[config.mk]
export PLATFORM = ihp-sg13g2
export DESIGN_NAME = dcache_wr_buf_flat
export DESIGN_NICKNAME = d
export VERILOG_FILES = /design/src/rtl/dcache_wr_buf_if.sv /design/src/rtl/dcache_wr_buf.sv /design/src/flat_wrapper.sv
export SDC_FILE = /design/constraint.sdc
export NUM_CORES = 1
export LEC_CHECK = 0
export ABC_CLOCK_PERIOD_IN_PS = 2800
export BUFFER_PORTS_ARGS = -buffer_cell sg13g2_buf_2
export CAP_MARGIN = 20
export CORE_ASPECT_RATIO = 1.4
export CORE_MARGIN = 35
export CORE_UTILIZATION = 61
export CTS_BUF_LIST = sg13g2_buf_16
export CTS_CLUSTER_DIAMETER = 120
export DETAILED_ROUTE_END_ITERATION = 8
export PLACE_DENSITY = 0.85
export SKIP_LAST_GASP = 1
export SLEW_MARGIN = 20
export SYNTH_ARGS = -nofsm -noshare
export SYNTH_HDL_FRONTEND = slang
export SYNTH_SLANG_ARGS = --single-unit
[constraint.sdc]
create_clock -name clk -period 2.8 [get_ports clk]
set_input_delay 0.14 -clock clk [delete_from_list [all_inputs] [get_ports clk]]
set_output_delay 0.14 -clock clk [all_outputs]
set_load 0.03 [all_outputs]
[src/rtl/dcache_wr_buf_if.sv]
// Bus bundle between the D-cache, the write buffer and the AXI write engine.
// slave = buffer side, master = environment driving the buffer.
interface dcache_wr_buf_if #(
    parameter int D_LINE_WIDTH = 128
);
    logic                    in_req;
    logic                    in_rdy;
    logic                    in_burst;
    logic [D_LINE_WIDTH-1:0] in_data;
    logic [31:0]             in_addr;
    logic [1:0]              in_size;
    logic [3:0]              in_strb;
    logic                    wr_req;
    logic                    wr_rdy;
    logic                    burst;
    logic [D_LINE_WIDTH-1:0] data;
    logic [31:0]             addr;
    logic [1:0]              size;
    logic [3:0]              strb;
    logic                    wr_idle;
    logic [31:0]             rd_addr;
    logic                    rd_hit;
    logic                    all_idle;

    modport slave (
        input  in_req, in_burst, in_data, in_addr, in_size, in_strb,
        input  wr_rdy, wr_idle, rd_addr,
        output in_rdy, wr_req, burst, data, addr, size, strb, rd_hit, all_idle
    );

    modport master (
        output in_req, in_burst, in_data, in_addr, in_size, in_strb,
        output wr_rdy, wr_idle, rd_addr,
        input  in_rdy, wr_req, burst, data, addr, size, strb, rd_hit, all_idle
    );
endinterface

[src/rtl/dcache_wr_buf.sv]
// In-order write buffer between D-cache and axi_wr with line-address hazard check.
// Optional store merging into the tail entry is enabled by defining WR_BUF_MERGE_EN.
module dcache_wr_buf #(
    parameter int D_BYTES_PER_LINE = 16,
    parameter int D_LINE_WIDTH     = D_BYTES_PER_LINE * 8,
    parameter int DEPTH            = 4,
    parameter int PTR_WIDTH        = $clog2(DEPTH),
    parameter int OFS_WIDTH        = $clog2(D_BYTES_PER_LINE)
) (
    input  logic             clk,
    input  logic             resetn,
    dcache_wr_buf_if.slave   bus
);
    localparam logic [PTR_WIDTH-1:0] PTR_ONE    = PTR_WIDTH'(1'b1);
    localparam logic [PTR_WIDTH:0]   CNT_ONE    = (PTR_WIDTH+1)'(1'b1);
    localparam logic [PTR_WIDTH:0]   COUNT_FULL = (PTR_WIDTH+1)'(DEPTH);

    logic [PTR_WIDTH-1:0]    rptr_q, rptr_d;
    logic [PTR_WIDTH-1:0]    wptr_q, wptr_d;
    logic [PTR_WIDTH:0]      count_q, count_d;
    logic                    rdy_en_q;

    logic                    burst_q [DEPTH];
    logic [31:0]             addr_q  [DEPTH];
    logic [1:0]              size_q  [DEPTH];
    logic [3:0]              strb_q  [DEPTH];
    logic [D_LINE_WIDTH-1:0] data_q  [DEPTH];

    logic                    pop_s;
    logic                    mergeable_s;
    logic                    in_rdy_s;
    logic                    push_s;
    logic                    alloc_s;
    logic                    merge_do_s;
    logic                    hit_s;
    logic [PTR_WIDTH-1:0]    hit_idx_s;

    // Handshake decode: pop whenever axi_wr is ready and something is queued.
    always_comb begin
        pop_s      = (count_q != '0) & bus.wr_rdy;
        in_rdy_s   = rdy_en_q & ((count_q != COUNT_FULL) | mergeable_s);
        push_s     = bus.in_req & in_rdy_s;
        alloc_s    = push_s & ~mergeable_s;
        merge_do_s = push_s & mergeable_s;
    end

`ifdef WR_BUF_MERGE_EN
    logic [PTR_WIDTH-1:0] tail_ptr_s;

    // A word store to the same word as a non-departing single-store tail folds into it.
    always_comb begin
        tail_ptr_s  = wptr_q - PTR_ONE;
        mergeable_s = 1'b0;
        if ((count_q != '0) && !bus.in_burst && (bus.in_size == 2'b10) &&
            !burst_q[tail_ptr_s] && (size_q[tail_ptr_s] == 2'b10) &&
            (addr_q[tail_ptr_s][31:2] == bus.in_addr[31:2]) &&
            ((count_q > CNT_ONE) || !pop_s)) begin
            mergeable_s = 1'b1;
        end else begin
            mergeable_s = 1'b0;
        end
    end
`else
    assign mergeable_s = 1'b0;
`endif

    // Pointer and occupancy next-state.
    always_comb begin
        rptr_d  = rptr_q;
        wptr_d  = wptr_q;
        count_d = count_q;
        if (pop_s) begin
            rptr_d = rptr_q + PTR_ONE;
        end else begin
            rptr_d = rptr_q;
        end
        if (alloc_s) begin
            wptr_d = wptr_q + PTR_ONE;
        end else begin
            wptr_d = wptr_q;
        end
        if (alloc_s && !pop_s) begin
            count_d = count_q + CNT_ONE;
        end else if (!alloc_s && pop_s) begin
            count_d = count_q - CNT_ONE;
        end else begin
            count_d = count_q;
        end
    end

    // Control state; in_rdy stays low until the first clock after reset release.
    always_ff @(posedge clk or negedge resetn) begin
        if (!resetn) begin
            rptr_q   <= '0;
            wptr_q   <= '0;
            count_q  <= '0;
            rdy_en_q <= 1'b0;
        end else begin
            rptr_q   <= rptr_d;
            wptr_q   <= wptr_d;
            count_q  <= count_d;
            rdy_en_q <= 1'b1;
        end
    end

    // Entry storage, deliberately not reset.
    always_ff @(posedge clk) begin
        if (alloc_s) begin
            burst_q[wptr_q] <= bus.in_burst;
            addr_q[wptr_q]  <= bus.in_addr;
            size_q[wptr_q]  <= bus.in_size;
            strb_q[wptr_q]  <= bus.in_strb;
            data_q[wptr_q]  <= bus.in_data;
        end
`ifdef WR_BUF_MERGE_EN
        else if (merge_do_s) begin
            for (int i = 0; i < 4; i++) begin
                if (bus.in_strb[i]) begin
                    data_q[tail_ptr_s][8*i +: 8] <= bus.in_data[8*i +: 8];
                end
            end
            strb_q[tail_ptr_s] <= strb_q[tail_ptr_s] | bus.in_strb;
        end
`endif
    end

    // Hazard: any valid entry (including one leaving now) or the incoming one on the same line.
    always_comb begin
        hit_s     = push_s & (bus.in_addr[31:OFS_WIDTH] == bus.rd_addr[31:OFS_WIDTH]);
        hit_idx_s = rptr_q;
        for (int k = 0; k < DEPTH; k++) begin
            hit_idx_s = rptr_q + PTR_WIDTH'(k);
            hit_s     = hit_s | (((PTR_WIDTH+1)'(k) < count_q) &&
                        (addr_q[hit_idx_s][31:OFS_WIDTH] == bus.rd_addr[31:OFS_WIDTH]));
        end
    end

    assign bus.in_rdy   = in_rdy_s;
    assign bus.wr_req   = pop_s;
    assign bus.burst    = burst_q[rptr_q];
    assign bus.addr     = addr_q[rptr_q];
    assign bus.size     = size_q[rptr_q];
    assign bus.strb     = strb_q[rptr_q];
    assign bus.data     = data_q[rptr_q];
    assign bus.rd_hit   = hit_s;
    assign bus.all_idle = (count_q == '0) & bus.wr_idle;
endmodule
[src/flat_wrapper.sv]
// flat-port wrapper written by rule: the top's interface ports become plain ports
module dcache_wr_buf_flat 
#(
    parameter int D_BYTES_PER_LINE = 16,
    parameter int D_LINE_WIDTH     = D_BYTES_PER_LINE * 8,
    parameter int DEPTH            = 4,
    parameter int PTR_WIDTH        = $clog2(DEPTH),
    parameter int OFS_WIDTH        = $clog2(D_BYTES_PER_LINE)
)
  (clk, resetn, bus_in_req, bus_in_burst, bus_in_data, bus_in_addr, bus_in_size, bus_in_strb, bus_wr_rdy, bus_wr_idle, bus_rd_addr, bus_in_rdy, bus_wr_req, bus_burst, bus_data, bus_addr, bus_size, bus_strb, bus_rd_hit, bus_all_idle);
  dcache_wr_buf_if #(.D_LINE_WIDTH(D_LINE_WIDTH)) bus_i ();
  input  logic clk;
  input  logic resetn;
  input wire logic [$bits(bus_i.in_req)-1:0] bus_in_req;
  input wire logic [$bits(bus_i.in_burst)-1:0] bus_in_burst;
  input wire logic [$bits(bus_i.in_data)-1:0] bus_in_data;
  input wire logic [$bits(bus_i.in_addr)-1:0] bus_in_addr;
  input wire logic [$bits(bus_i.in_size)-1:0] bus_in_size;
  input wire logic [$bits(bus_i.in_strb)-1:0] bus_in_strb;
  input wire logic [$bits(bus_i.wr_rdy)-1:0] bus_wr_rdy;
  input wire logic [$bits(bus_i.wr_idle)-1:0] bus_wr_idle;
  input wire logic [$bits(bus_i.rd_addr)-1:0] bus_rd_addr;
  output wire logic [$bits(bus_i.in_rdy)-1:0] bus_in_rdy;
  output wire logic [$bits(bus_i.wr_req)-1:0] bus_wr_req;
  output wire logic [$bits(bus_i.burst)-1:0] bus_burst;
  output wire logic [$bits(bus_i.data)-1:0] bus_data;
  output wire logic [$bits(bus_i.addr)-1:0] bus_addr;
  output wire logic [$bits(bus_i.size)-1:0] bus_size;
  output wire logic [$bits(bus_i.strb)-1:0] bus_strb;
  output wire logic [$bits(bus_i.rd_hit)-1:0] bus_rd_hit;
  output wire logic [$bits(bus_i.all_idle)-1:0] bus_all_idle;
  assign bus_i.in_req = bus_in_req;
  assign bus_i.in_burst = bus_in_burst;
  assign bus_i.in_data = bus_in_data;
  assign bus_i.in_addr = bus_in_addr;
  assign bus_i.in_size = bus_in_size;
  assign bus_i.in_strb = bus_in_strb;
  assign bus_i.wr_rdy = bus_wr_rdy;
  assign bus_i.wr_idle = bus_wr_idle;
  assign bus_i.rd_addr = bus_rd_addr;
  assign bus_in_rdy = bus_i.in_rdy;
  assign bus_wr_req = bus_i.wr_req;
  assign bus_burst = bus_i.burst;
  assign bus_data = bus_i.data;
  assign bus_addr = bus_i.addr;
  assign bus_size = bus_i.size;
  assign bus_strb = bus_i.strb;
  assign bus_rd_hit = bus_i.rd_hit;
  assign bus_all_idle = bus_i.all_idle;
  dcache_wr_buf #(.D_BYTES_PER_LINE(D_BYTES_PER_LINE), .D_LINE_WIDTH(D_LINE_WIDTH), .DEPTH(DEPTH), .PTR_WIDTH(PTR_WIDTH), .OFS_WIDTH(OFS_WIDTH)) u_core (.clk(clk), .resetn(resetn), .bus(bus_i));
endmodule
==> results of run 1 <==
==> timing repair <==
| item | CTS | global route |
|---|---|---|
| resized for setup | 0 | 8 |
| hold buffers | 153 | 3 |
| endpoints found under the hold margin | 588 | 5 |
| endpoints found under the setup margin | 0 | 33 |
==> registers in the layout, summed over array words and instances, names as in the netlist <==
register	flops
u_core.count_q	3
u_core.rdy_en_q	1
u_core.rptr_q	2
u_core.size_q	8
u_core.data_q	512
u_core.wptr_q	2
u_core.addr_q	128
u_core.burst_q	4
u_core.strb_q	16
==> through the flow <==
stage	setup slack, ps	area [um2]	hold slack, ps
3_5_place_dp	502	68800	309
4_1_cts	74.3	76400	0.817
2_1_floorplan	1140	66300	237
5_1_grt	62.5	76500	4.40
3_3_place_gp	500	68800	308
6_report	201	76500	60.7
==> cell usage after synthesis <==
cell	number	share of area
a21o_1	5	0.0010
a21oi_1	22	0.0032
a21oi_2	1	0.00024
a221oi_1	14	0.0033
a22oi_1	12	0.0021
and2_1	7	0.0010
and3_1	1	0.00021
and3_2	1	0.00021
and4_1	3	0.00071
buf_1	105	0.012
buf_16	4	0.0030
buf_2	32	0.0047
buf_4	66	0.016
buf_8	27	0.010
dfrbpq_1	676	0.54
inv_1	29	0.0026
inv_2	1	0.00012
mux2_1	797	0.24
mux2_2	3	0.00097
mux4_1	179	0.11
nand2_1	17	0.0020
nand2b_1	12	0.0018
nand3_1	11	0.0016
nand3b_1	1	0.00021
nand4_1	16	0.0028
nor2_1	29	0.0034
nor2b_1	5	0.00074
nor3_1	6	0.00089
nor4_1	22	0.0039
nor4_2	3	0.0011
o21ai_1	20	0.0030
or2_1	8	0.0012
or4_1	2	0.00047
tiehi	1	0.00012
xnor2_1	110	0.026
xor2_1	19	0.0045
==> final cells by class <==
type,count,area [um2],area share
multi-input combinational,1326,25400,0.332
clock inverter,1,10.9,0.000142
clock buffer,113,5130,0.0670
inverter,30,165,0.00216
tie,669,4860,0.0635
timing repair buffer,758,7810,0.102
sequential,676,33100,0.433
==> power groups by stage <==
stage          clock [uW]  sequential [uW]  combinational (uW)
5_1_grt              9150            22300               18700
3_5_place_dp            0            21800               17200
3_3_place_gp            0            21400               16900
6_report             8810            21900               17800
4_1_cts              8770            21700               17500
2_1_floorplan           0            20800               13100
==> routing by layer <==
| metal | vias up | track usage | wire (um) |
|---|---|---|---|
| Metal3 | 875 | 0.176 | 59300 |
| Metal2 | 11400 | 0.315 | 79300 |
| Metal4 | 10 | 0.0127 | 8440 |
| Metal5 | - | 0 | 37 |
| Metal1 | 11000 | - | - |
==> cells by family after synthesis <==
group | count (synthesis)
buf+inv | 264
compound gates | 74
mux | 979
xor+xnor | 129
simple gates | 144
other cells | 1
flops | 676
==> final timing paths <==
path | startpoint | to | slack [ps] | cells after the start
worst min-delay path | bus_in_data[89] | u_core.data_q[1][89]$_DFFE_PP_ | 60 | 2
worst max-delay path | u_core.rptr_q[1]$_DFFE_PN0P_ | bus_rd_hit | 200 | 10
worst min register to register | u_core.data_q[2][124]$_DFFE_PP_ | u_core.data_q[2][124]$_DFFE_PP_ | 320 | 1
worst max register to register | u_core.count_q[0]$_DFFE_PN0P_ | u_core.data_q[0][113]$_DFFE_PP_ | 610 | 8
max in group asynchronous | resetn | u_core.count_q[2]$_DFFE_PN0P_ | 2340 | 2
min in group asynchronous | resetn | u_core.rptr_q[1]$_DFFE_PN0P_ | 440 | 2
==> results.txt, run 1 <==
The flow ran to the end, but the final reports show violations. The checks that failed: fanout limit. On the final layout, the worst clock skew is 12.2 ps. The per-cell via count in the routed design came out at 6.53. The final non-filler cell total came out at 3573. The actual transition at the worst max-transition pin is 635 ps.

The compound-gate portion of the synthesized area came out at 0.0129. The area growth from synthesis to layout came out at 24.3%. The I/O pin count is 375. The share of total power dissipated in the clock network is 0.182. Leaving out fill and tap cells, the most frequent cells in the layout are mux2_1 (797), dfrbpq_1 (674), tiehi (669), buf_2 (422), mux4_1 (179). In the final layout, the share of cells above drive strength 1 is 0.157. The via count of the first global-routing pass is 24300. The residual overflow from global routing came out at 0. The most numerous cell type found on the critical path is buf_2.

The congestion estimate from routability-driven global placement came to 0.581. Once detailed placement completed, the half-perimeter wirelength came to 105 mm. The number of buffers and inverters on the critical path is 3.

The total length of routed wires is 147 mm. For the worst-skew pair, the clock arrives at the later sink with an insertion delay of 340 ps. The routed wirelength normalized by instance count came out at 41.2 um. On the critical path, the stage with the largest delay is an instance of dfrbpq_2.

The portion of synthesized area spent on multiplexers is 0.347. The total routing resource utilization after global routing came out at 0.122. The clock sink count came out at 676. The summed negative setup slack over all endpoints is 0 ps.

Fill cells in the final layout number 3291. For this run, the post-layout net count is 3767. The TritonCTS clock tree is built. The cell count after synthesis came out at 2267. In this run the deepest clock path goes through 3 buffers. The final count of hold timing violations came out at 0. The worst pin sits at a relative slew slack of 0.747. The well-tap cell count is 0. After clock tree synthesis, the setup repair step added 0 buffers. STA classifies the critical path endpoint as an output pin. The first-pass GRT wire length came out at 208 mm. The residual antenna-violating net count after detailed routing came out at 0. For this run, the slowest stage of the critical path takes 290 ps. Setup violations remaining at the end of the flow were counted as 0. The number of pins with negative max-slew slack in the final report is 0.

The library cell used most frequently in the layout, excluding fill and tap cells, is mux2_1. The floorplan die area came out at 151000 um2. The combinational family with the most area after synthesis is multiplexers. The height of the chip came out at 446 um. The total of warnings raised by yosys came out at 1. The initial antenna violation count was 0. The number of max-fanout violations in the final report is 1. The sequential power share came out at 0.452. The total area inside the core boundary comes to 99200 um2. The number of antenna diodes is 0.

The clock root buffer master is buf_16. The count of cell types in the netlist is 36. The family of cells with the greatest summed delay on the critical path is simple AND/OR/NAND/NOR gates. The violation count after the first detailed-routing iteration came out at 1629. Once placement completed, the tool counted placed cells totaling 3303. Measured along the x axis, the die boundary spans 338 um. The data arrival time of the worst path came out at 2460 ps.

The leakage power is 2.16 uW. The cell-internal power came out at 34500 uW. Max-cap violations in this run came to 0. Walking the worst path, the cells encountered are buf_2 > buf_1 > mux4_1 > xnor2_1 > nand4_1 > nor4_1 > o21ai_1 > nor4_2 > or4_1 > buf_2.

The final routed DRC violation total came out at 0. The kind of path behind the tightest hold check is in -> reg. The power spent charging and discharging nets is 14000 uW. The synthesized design contains 676 register bits. The minimum clock period is 2600 ps.

The synthesized cell area came out at 61500 um2. The final total power is 48500 uW. VDD sags by at most 13100 uV. Setup repair after global routing left no endpoint under its margin. The routed via count came out at 23300. The effective utilization at floorplan came out at 0.620. The number of cell rows came out at 98.

The power density over cell area is 634 nW/um2. The critical path launch point type is a register. The number of H-tree levels is 4. Static timing analysis puts the maximum clock frequency at 385 MHz. Clock tree synthesis inserted a total of 102 buffers. The part of the power in combinational logic came out at 0.366. The largest net degree at the start of global routing came out at 17. Before antenna repair, the detailed router went through 5 iterations. The critical path required time came out at 2660 ps. The sequential area share after synthesis is 0.539. Of the total synthesized cell area, the portion taken by XOR and XNOR cells is 0.0305. Of all nets on the critical path, the largest fanout is 8. The post-synthesis simple-gate area fraction came out at 0.0222. The setup path with the least slack is of type reg -> out.

The average cell area after synthesis came out at 27.1 um2. The final core utilization came out at 0.771. The switching share of total power came out at 0.289. The number of buffers added on ports came out at 370.

After clock tree synthesis, the clock-pin slew on the worst setup and hold paths is 30 ps. In the finished design, the share of the clock period the worst path needs comes to 0.928.
(Power assumes the default switching activity.)
==> inputs of run 2 (changes only) <==
--- a/config.mk
+++ b/config.mk
@@ -8,7 +8,7 @@
 export ABC_CLOCK_PERIOD_IN_PS = 2800
 export BUFFER_PORTS_ARGS = -buffer_cell sg13g2_buf_2
 export CAP_MARGIN = 20
-export CORE_ASPECT_RATIO = 1.4
+export CORE_ASPECT_RATIO = 0.75
 export CORE_MARGIN = 35
 export CORE_UTILIZATION = 61
 export CTS_BUF_LIST = sg13g2_buf_16
==> run 2 against run 1 <==
Against the previous run: the flow still finishes with violations (fanout limit); sequential power barely moved; count of clock-buffer cells in the layout did not move; final area is 0.31% lower; first-iteration DRC count up 7.1%; core utilization fell by 0.59 points; critical path depth grew 1; via count fell by 3.5%; die area shrank 0.11%; wire length shrank 6.5%; clock power barely moved; cell count fell by 0.42%; flip-flop and latch count is the same.
==> results.txt, run 2 (same netlist as run 1, synthesis figures left out) <==
Summing all flip-flop and latch instances after layout gives 33100 um2. The clock buffer count from CTS is 102. The run finished, with violations left.

The final count of hold timing violations is 0. The routed design uses 53.3 mm of Metal3 wire. By startpoint and endpoint, the worst setup path is classified as reg -> out. The count of endpoints failing setup in the final report came out at 0.

The final RePlAce weighted congestion is 0.567. For this run, the top clock speed supported by timing is 379 MHz. The clock latency on the worst-skew pair came out at 330 ps. The share of post-route cells with drive strength above 1 came out at 0.149. The first-pass GRT wire length came out at 198 mm. In the layout the commonest cells are mux2_1 (797), dfrbpq_1 (675), tiehi (669), buf_2 (398), buf_1 (185). The well-tap cell count is 0. The top routing layer in use is Metal5. The total length of routed wires is 137 mm. The number of search-and-repair iterations in the first detailed-routing pass is 7. Of the available clock period, the critical path in the final layout requires 0.943. The TritonCTS clock tree is built. The initialized floorplan defines 72 standard-cell rows. Dividing the detail-routed via count by the number of cells gives 6.33. The number of buffers added on ports came out at 370. The worst hold slack after final layout is 39.7 ps. The x dimension of the die is 437 um. Clock tree synthesis selected as its root buffer the cell buf_16. The number of fillers in the final layout came out at 3442. The total routed wire length on the Metal2 layer came out at 78.7 mm. The initial antenna violation count was 0. Setup repair after global routing left no endpoint under its margin. Global routing finished with a remaining overflow of 0. The maximum number of buffers from clock root to sink is 3.

The area growth from synthesis to layout is 24.0%. During I/O placement, the number of pins put on the boundary was 375. After legalization and detailed placement, the total HPWL measured 101 mm. The footprint of the multi-input gates is 25400 um2. STA classifies the critical path endpoint as an output pin. The largest registers in the layout are u_core.data_q (512), u_core.addr_q (128), u_core.strb_q (16). The normalized max-slew margin is 0.781.

The wire length on Metal4 is 4.22 mm. Data on the critical path arrives at its endpoint at 2500 ps. The clock sink count is 676. The first routing iteration left 1744 violations. The residual antenna-violating net count after detailed routing is 0. The floorplan die area came out at 151000 um2. The critical path required time is 2660 ps. After clock tree synthesis, the setup repair step added 0 buffers. The via count of the first global-routing pass came out at 24000.

Leaving out fill and tap cells, the most frequent cell in the layout is mux2_1. CTS built an H-tree with a depth of 4. The standard cell core area came out at 99700 um2. The power density over cell area is 630 nW/um2. The flip-flop count of the largest register after layout came out at 512. The final core utilization came out at 0.765. The height of the chip came out at 345 um. The final routed DRC violation total is 0. The path class of the tightest hold or removal check is in -> reg.

In the final design database the tool counted 3752 nets. The summed negative setup slack over all endpoints is 0 ps. The tool flagged a number of max-cap violations equal to 0. The number of pins with negative max-slew slack in the final report was 0. The leakage power is 2.17 uW. On the final layout, the worst clock skew is 7.80 ps.

The minimum clock period is 2640 ps. STA classifies the critical path startpoint as a register. Of all nets on the critical path, the largest fanout is 8. Across all layers, the routed design uses 22500 vias.

The worst-case IR drop observed on VDD is 13000 uV. The effective utilization at floorplan is 0.617. The largest net degree at the start of global routing came out at 17. The number of max-fanout violations in the final report is 1.

The number of antenna diodes is 0. The actual transition at the worst max-transition pin came out at 549 ps. The final reports fail on fanout limit. The total routing resource utilization after global routing is 0.114.

The routed wirelength normalized by instance count came out at 38.6 um. After clock tree synthesis, the clock-pin slew on the worst setup and hold paths is 20 ps. The register containing the most flip-flops in the final layout is u_core.data_q.
## run 2: cell types whose count changed in the layout (fill, tap and decap cells not counted)
cell and delta:
buf_8 +1, dlygate4sd3_1 -5, dfrbpq_2 -1, buf_2 -24
buf_4 -7, buf_1 +20, dfrbpq_1 +1
## run 2: timing repair
action / 4_1_cts / 5_1_grt
gates resized for setup: 0 / 5
endpoints found under the hold margin: 560 / 7
setup endpoints to repair: 0 / 31
hold buffers: 148 / 3
## run 2: power by group
| group | total (uW) | switching (uW) | internal [uW] |
|---|---|---|---|
| combinational | 17400 | 8480 | 8950 |
| clock | 8800 | 2940 | 5860 |
| sequential | 21800 | 2150 | 19600 |
| total | 48000 | 13600 | 34500 |
## run 2: critical path, cell delays in order (launching register included)
cell and delay, ps:
dfrbpq_1 300, buf_4 230, buf_8 120, buf_1 130, mux4_1 170, xnor2_1 130, nor4_1 280, and4_1 220
nand4_1 140, nor4_2 160, or4_1 140, buf_2 120
## run 2: cell type report
cell class              instances  area share
flip-flops and latches        676       0.434
multi-input cells            1326       0.333
repair buffers                743      0.0994
clock buffers                 113      0.0672
tie cells                     669      0.0637
inverters                      30     0.00217
clock inverters                 1    0.000143
## run 2: per-layer routing
| metal | GRT usage | vias to the layer above |
|---|---|---|
| Metal1 | - | 10900 |
| Metal2 | 0.304 | 10800 |
| Metal3 | 0.164 | 694 |
| Metal4 | 0.00223 | 80 |
| Metal5 | 0.00144 | - |
## run 2: stage by stage
step / setup slack (ps) / instance area, um2 / cells / power (uW)
2_1_floorplan: 1140 / 66300 / 2935 / 33900
3_3_place_gp: 459 / 68600 / 3293 / 38300
3_5_place_dp: 450 / 68600 / 3293 / 38800
4_1_cts: 58.8 / 76200 / 3555 / 47900
5_1_grt: 1.61 / 76200 / 3558 / 49700
6_report: 160 / 76200 / 3558 / 48000
## run 2: path summary, 6_finish.rpt
path	end	cells past startpoint	slack, ps	start
setup / recovery	bus_rd_hit	11	160	u_core.rptr_q[1]$_DFFE_PN0P_
hold / removal	u_core.addr_q[3][0]$_DFFE_PP_	2	40	bus_in_addr[0]
min in group asynchronous	u_core.wptr_q[0]$_DFFE_PN0P_	1	80	resetn
hold reg to reg	u_core.data_q[1][55]$_DFFE_PP_	1	310	u_core.data_q[1][55]$_DFFE_PP_
max in group asynchronous	u_core.rptr_q[0]$_DFFE_PN0P_	1	2700	resetn
setup reg to reg	u_core.addr_q[3][8]$_DFFE_PP_	8	550	u_core.count_q[0]$_DFFE_PN0P_
